[src/rtl/cms_trace_packer.sv]
// Trace capture packer: filters retired-instruction trace items into a FWFT FIFO and drains
// them as AXI-Stream beats, with packet tlast, idle-timeout terminators and a drop counter.
module cms_trace_packer #(
    parameter int unsigned XLEN              = 64,
    parameter int unsigned AXI_DATA_WIDTH    = 512,
    parameter int unsigned NO_OF_PERF_EVENTS = 37,
    parameter int unsigned FIFO_DEPTH        = 16,
    parameter int unsigned TIMEOUT_CYCLES    = 1024,
    parameter int unsigned CTRL_ADDR_WIDTH   = 8,
    parameter int unsigned CTRL_DATA_WIDTH   = 64,
    parameter bit          CTRL_WE_POSEDGE   = 1'b1
) (
    input  logic                         clk,
    input  logic                         rst_n,
    input  logic [31:0]                  instr,
    input  logic [XLEN-1:0]              pc,
    input  logic                         pc_valid,
    input  logic [NO_OF_PERF_EVENTS-1:0] performance_events,
    input  logic                         en,
    input  logic [CTRL_ADDR_WIDTH-1:0]   ctrl_addr,
    input  logic [CTRL_DATA_WIDTH-1:0]   ctrl_wdata,
    input  logic                         ctrl_write_enable,
    input  logic [31:0]                  tlast_interval,
    output logic                         M_AXIS_tvalid,
    input  logic                         M_AXIS_tready,
    output logic [AXI_DATA_WIDTH-1:0]    M_AXIS_tdata,
    output logic                         M_AXIS_tlast,
    output logic [31:0]                  drop_count
);

    localparam int unsigned AW = (FIFO_DEPTH > 1) ? $clog2(FIFO_DEPTH) : 1;
    localparam logic [CTRL_ADDR_WIDTH-1:0] ADDR_CFG   = CTRL_ADDR_WIDTH'(0);
    localparam logic [CTRL_ADDR_WIDTH-1:0] ADDR_LO    = CTRL_ADDR_WIDTH'(1);
    localparam logic [CTRL_ADDR_WIDTH-1:0] ADDR_HI    = CTRL_ADDR_WIDTH'(2);
    localparam logic [CTRL_ADDR_WIDTH-1:0] ADDR_CLEAR = CTRL_ADDR_WIDTH'(3);
    localparam logic [31:0] TIMEOUT = 32'(TIMEOUT_CYCLES);

    // Compact FIFO entry; the wide tdata is rebuilt from it at the head.
    typedef struct packed {
        logic                         item;
        logic                         last;
        logic [NO_OF_PERF_EVENTS-1:0] ev;
        logic [XLEN-1:0]              pc;
        logic [31:0]                  instr;
    } entry_t;

    entry_t           mem [FIFO_DEPTH];
    logic [AW-1:0]    wr_ptr_q, rd_ptr_q;
    logic [AW:0]      count_q, count_d;
    logic             full, empty, push, pop;
    entry_t           wr_data, head;

    logic             we_q, ctrl_wr;
    logic             trace_en_q, filt_en_q;
    logic [XLEN-1:0]  filt_lo_q, filt_hi_q;
    logic [31:0]      beat_cnt_q, beat_cnt_d;
    logic [31:0]      idle_cnt_q, idle_cnt_d;
    logic [31:0]      drop_cnt_q, drop_cnt_d;
    logic [31:0]      interval_m1;
    logic             in_range, cap, item_wr, term_wr, drop, item_last, timeout_hit, clear_drop;

    if (CTRL_DATA_WIDTH > XLEN) begin : g_unused_wdata
        logic unused_wdata;
        assign unused_wdata = ^ctrl_wdata[CTRL_DATA_WIDTH-1:XLEN];
    end

    assign full  = (count_q == (AW+1)'(FIFO_DEPTH));
    assign empty = (count_q == '0);
    assign pop   = ~empty & M_AXIS_tready;

    assign ctrl_wr    = CTRL_WE_POSEDGE ? (ctrl_write_enable & ~we_q) : ctrl_write_enable;
    assign clear_drop = ctrl_wr & (ctrl_addr == ADDR_CLEAR);

    assign in_range    = (pc >= filt_lo_q) && (pc <= filt_hi_q);
    assign cap         = pc_valid & en & trace_en_q & (~filt_en_q | in_range);
    assign interval_m1 = (tlast_interval == 32'd0) ? 32'd0 : tlast_interval - 32'd1;
    assign item_last   = (beat_cnt_q == interval_m1);
    assign timeout_hit = (TIMEOUT != 32'd0) && (beat_cnt_q != 32'd0) && (idle_cnt_q == TIMEOUT);

    // Capture has priority over the terminator; full is judged before this cycle's pop.
    assign item_wr = cap & ~full;
    assign drop    = cap & full;
    assign term_wr = timeout_hit & ~cap & ~full;
    assign push    = item_wr | term_wr;

    always_comb begin
        wr_data = '0;
        if (item_wr) begin
            wr_data.item  = 1'b1;
            wr_data.last  = item_last;
            wr_data.ev    = performance_events;
            wr_data.pc    = pc;
            wr_data.instr = instr;
        end else begin
            wr_data.last = 1'b1;
        end
    end

    always_comb begin
        beat_cnt_d = beat_cnt_q;
        if (item_wr) begin
            beat_cnt_d = item_last ? 32'd0 : beat_cnt_q + 32'd1;
        end else if (term_wr) begin
            beat_cnt_d = 32'd0;
        end
    end

    always_comb begin
        idle_cnt_d = idle_cnt_q;
        if (cap || term_wr) begin
            idle_cnt_d = 32'd0;
        end else if ((beat_cnt_q != 32'd0) && (idle_cnt_q < TIMEOUT)) begin
            idle_cnt_d = idle_cnt_q + 32'd1;
        end
    end

    always_comb begin
        drop_cnt_d = drop_cnt_q;
        if (clear_drop) begin
            drop_cnt_d = 32'd0;
        end else if (drop && (drop_cnt_q != 32'hFFFF_FFFF)) begin
            drop_cnt_d = drop_cnt_q + 32'd1;
        end
    end

    assign count_d = count_q + (AW+1)'(push) - (AW+1)'(pop);

    always_ff @(posedge clk or negedge rst_n) begin
        if (!rst_n) begin
            wr_ptr_q   <= '0;
            rd_ptr_q   <= '0;
            count_q    <= '0;
            we_q       <= 1'b0;
            trace_en_q <= 1'b1;
            filt_en_q  <= 1'b0;
            filt_lo_q  <= '0;
            filt_hi_q  <= '1;
            beat_cnt_q <= '0;
            idle_cnt_q <= '0;
            drop_cnt_q <= '0;
        end else begin
            we_q       <= ctrl_write_enable;
            count_q    <= count_d;
            beat_cnt_q <= beat_cnt_d;
            idle_cnt_q <= idle_cnt_d;
            drop_cnt_q <= drop_cnt_d;
            if (push) wr_ptr_q <= wr_ptr_q + AW'(1);
            if (pop)  rd_ptr_q <= rd_ptr_q + AW'(1);
            if (ctrl_wr) begin
                unique case (ctrl_addr)
                    ADDR_CFG: begin
                        trace_en_q <= ctrl_wdata[0];
                        filt_en_q  <= ctrl_wdata[1];
                    end
                    ADDR_LO: filt_lo_q <= ctrl_wdata[XLEN-1:0];
                    ADDR_HI: filt_hi_q <= ctrl_wdata[XLEN-1:0];
                    default: ;
                endcase
            end
        end
    end

    always_ff @(posedge clk) begin
        if (push) mem[wr_ptr_q] <= wr_data;
    end

    assign head = mem[rd_ptr_q];

    always_comb begin
        M_AXIS_tdata = '0;
        if (!empty && head.item) begin
            M_AXIS_tdata[31:0]                         = head.instr;
            M_AXIS_tdata[32 +: XLEN]                   = head.pc;
            M_AXIS_tdata[32+XLEN +: NO_OF_PERF_EVENTS] = head.ev;
            M_AXIS_tdata[AXI_DATA_WIDTH-1]             = 1'b1;
        end
    end

    assign M_AXIS_tvalid = ~empty;
    assign M_AXIS_tlast  = ~empty & head.last;
    assign drop_count    = drop_cnt_q;

endmodule

[config.mk]
export PLATFORM = ihp-sg13g2
export DESIGN_NAME = cms_trace_packer
export DESIGN_NICKNAME = d
export VERILOG_FILES = /design/src/rtl/cms_trace_packer.sv
export SDC_FILE = /design/constraint.sdc
export NUM_CORES = 2
export LEC_CHECK = 0
export BUFFER_PORTS_ARGS = -buffer_cell sg13g2_buf_4
export CELL_PAD_IN_SITES_DETAIL_PLACEMENT = 1
export CELL_PAD_IN_SITES_GLOBAL_PLACEMENT = 1
export CORE_MARGIN = 20
export CORE_UTILIZATION = 34
export CTS_CLUSTER_DIAMETER = 50
export DETAILED_ROUTE_END_ITERATION = 12
export PLACE_DENSITY = 0.56
export SLEW_MARGIN = 20
export SYNTH_ARGS = -nofsm -noshare
export SYNTH_HDL_FRONTEND = slang
export SYNTH_SLANG_ARGS = --single-unit
export TNS_END_PERCENT = 100
[constraint.sdc]
create_clock -name clk -period 2.85 [get_ports clk]
set_clock_uncertainty 0.15 [all_clocks]
set_input_delay 0.4275 -clock clk [delete_from_list [all_inputs] [get_ports clk]]
set_output_delay 0.4275 -clock clk [all_outputs]
set_load 0.03 [all_outputs]
==> out/qor.txt <==
Multi-input logic area: 81,300 sq um
P_sw: 25.9 mW
Vias in the first global route: 83,700
Reg2reg end: mem[1][62]
R2R depth: 18
Core area: 627,000 sq um
IO Port Bufs: 410
Flop2flop setup slack: -0.70 ns
Synth Register Bits: 2,400
Final Power: 129 mW
Final global-route overflow total: 0
Detailed Place HPWL: 392 mm
Crit Reg-Reg Startpoint: filt_hi_q[32]
CTS tree: built
Share of layout cells above drive strength 1: 0.189
Die X: 834 microns
Crit path capture type: flop
Vias: 72,500
Slew Limit Fails: 0
Max-fanout violation count: 4
Design Area, Final: 286,000 sq um
DRT Pass-1 Iters: 5
PD cells: 453 nW/um^2
Startpoint types: flop
Per-cell routed wire length: 39.8 microns
Crit-path max cell delay: 0.47 ns
Run status: finished, violations left
Maximum clock insertion buffer count: 4
RSZ-0062 raised after global routing: true
First-pass GRT wire length: 726 mm
Starting DRC count in detailed routing: 2,451
Logic gate share of total power: 0.217
Hold Path Sink: idle_cnt_q[25]
Cell family with most CP delay: buffers and inverters
Register area share after synthesis: 0.549
Proportion of power drawn by flip-flops and latches: 0.450
CTS buffer count: 513
Static leakage: 22,900 nW
Die height: 834 microns
Cells along the critical path: a22oi_1 -> inv_1 -> a221oi_1 -> o21ai_1 -> a221oi_1 -> buf_8 -> nand3b_1 -> nand4_1 -> buf_4 -> buf_2 -> a21o_1 -> nor4_2 -> buf_2 -> nand2_2 -> buf_8 -> buf_16 -> buf_8 -> mux2_1
Failing checks: fanout limit, setup timing
Rows: 209
# clock sinks: 2,400
Area Growth Syn to Fin: 33.4%
Mapped Area: 214,000 sq um
H-tree levels: 6
Largest net degree at the start of global routing: 17
Worst-skew pair later-pin latency: 0.51 ns
Post-synth top flop: dfrbpq_1
Initial antenna violation count: 19
Crit path max fanout: 8
Clk pwr share: 0.333
Internal Power: 103 mW
Total Neg Setup Slack: -1319.34 ns
HP Start: idle_cnt_q[25]
Fmax: 282 MHz
Most used cell, CP: buf_8
Die area: 695,000 sq um
DRC errors left: 0
Worst slew pin tran: 0.512 ns
Crit path kind: reg -> reg
Synth cell types: 38
Critical Path RT: 3.08 ns
Vias per inst: 5.69
Max-capacitance violation count: 0
Syn Inst Count: 8,289
Layout fillers: 37,700
Peak VDD IR: 8.60 mV
Rel. slew slack: 0.796
Starting Density: 0.342
Wirelength, routed: 508 mm
FF/Latch Area: 118,000 sq um
Synth Warn #: 1
I/O pins: 789
Antenna Nets Post-Route: 0
Setup-failing EPs final: 2,379
Final Cycle Share: 1.24
Clock period minus worst slack: 3.55 ns
Final nets: 12,700
Total GRT Usage: 0.0908
Slowest-stage cell, CP: nand4_1
Final hold vios: 0
Clock transition at path regs: 0.02 ns
Buf/Inv on CP: 8
Tap cells: 0
Data arrival, critical path: 3.78 ns
Worst hold stages: 1
Post-DP Area: 249,000 sq um
Switching Fraction: 0.200
Setup ws final: -0.698 ns
Clock Tree Root: buf_16
HP Class: reg -> reg
Average size of a mapped cell: 25.9 sq um
GP Congestion: 0.532
## worst max path at each step
stage,from,end,slack (ns),depth (start not counted)
after floorplan,tlast_interval[11],beat_cnt_q[30],0.18,18
after global placement,pc[22],mem[10][134],-1.60,22
after detailed placement,pc[22],mem[3][132],-1.57,21
after CTS,filt_hi_q[32],beat_cnt_q[17],-0.88,19
after global routing,filt_hi_q[32],mem[1][50],-1.08,18
final,filt_hi_q[32],mem[1][62],-0.70,18
## flip-flops by register name, indices dropped and copies added (netlist names)
| register | cells |
|---|---|
| trace_en_q | 1 |
| wr_ptr_q | 4 |
| we_q | 1 |
| count_q | 5 |
| rd_ptr_q | 4 |
| filt_lo_q | 64 |
| filt_en_q | 1 |
| idle_cnt_q | 32 |
| drop_count | 32 |
| mem | 2160 |
| filt_hi_q | 64 |
| beat_cnt_q | 32 |
## stage by stage
step / hold slack (ns) / instances / utilization / setup WS (ns)
finish: 0.123 / 12800 / 0.456 / -0.698
CTS: 0.00356 / 12700 / 0.452 / -0.878
global route: 0.00624 / 12800 / 0.456 / -1.08
global placement: 0.112 / 11700 / 0.397 / -1.60
floorplan: 0.102 / 10800 / - / 0.183
detailed placement: 0.116 / 11700 / 0.397 / -1.57
## cells by family after synthesis
group                  synth area share
multiplexers                      0.310
AND/OR/NAND/NOR                  0.0444
flip-flops                        0.549
buffers and inverters            0.0730
XOR/XNOR                        0.00901
other                         0.0000677
AO/OA/AOI/OAI                    0.0151
## synthesized netlist by cell type (62+ instances only)
cell | count | area [sq um]
nor2b_1 | 192 | 1740
o21ai_1 | 178 | 1610
nand2_1 | 159 | 1150
nor2_1 | 125 | 907
dfrbpq_1 | 2400 | 118000
inv_1 | 79 | 430
xnor2_1 | 62 | 900
buf_2 | 112 | 1020
nor3_1 | 65 | 590
buf_1 | 764 | 5540
buf_8 | 69 | 1630
mux2_1 | 2240 | 40600
and2_1 | 186 | 1690
mux4_1 | 675 | 25700
xor2_1 | 71 | 1030
buf_4 | 440 | 6390
## metal layers
layer   wire [microns]  GRT usage  vias up  part of all wire
Metal1               -          -    38200                 -
Metal5              21          0        -          0.000041
Metal3          233000      0.154      347              0.46
Metal4            3360   0.000831        4            0.0066
Metal2          271000      0.213    33900              0.53
## layout make-up
cell class	instances	share of cell area
tie cells	2538	0.0644
clock inverters	224	0.00579
inverters	80	0.00153
diodes	2	0.0000381
repair buffers	2479	0.140
multi-input cells	4408	0.284
flip-flops and latches	2400	0.411
clock buffers	622	0.0924
## power by group through the flow
stage | Clock, mW | Combinational (mW) | Sequential, mW
2_1_floorplan | 0 | 21.2 | 57.4
3_3_place_gp | 0 | 27.7 | 58.4
3_5_place_dp | 0 | 27.8 | 58.6
4_1_cts | 43.3 | 28.4 | 58.3
5_1_grt | 44.8 | 29.9 | 58.8
6_report | 43.0 | 28.1 | 58.2
## worst reg2reg max path, delay by kind of cell, from the launching register on
kind	cells	stage delay, ns
mux	1	0.15
compound gates	5	0.92
buf+inv	8	1.00
flops	1	0.28
simple gates	4	0.93
## cell usage in the layout (no fill, tap or decap), types with 123 or more instances in the layout
cell / netlist / routed
dfrbpq_1: 2400 / 2395
mux2_1: 2240 / 2240
tiehi: 1 / 2160
buf_1: 764 / 808
buf_16: 14 / 781
mux4_1: 675 / 675
buf_4: 440 / 581
buf_8: 69 / 505
tielo: 1 / 378
buf_2: 112 / 292
nor2b_1: 192 / 192
o21ai_1: 178 / 178
inv_1: 79 / 162
nand2_1: 159 / 154
dlygate4sd3_1: 0 / 134
and2_1: 186 / 123
## repair_timing
item / in CTS / in global routing
hold endpoints to repair: 664 / 0
pin swaps: 71 / 32
setup buffers: 72 / 59
setup endpoints to repair: 2400 / 2400
hold buffers: 134 / 0
gates resized for setup: 321 / 193
cloned: 0 / 0
(Power assumes the default switching activity.)
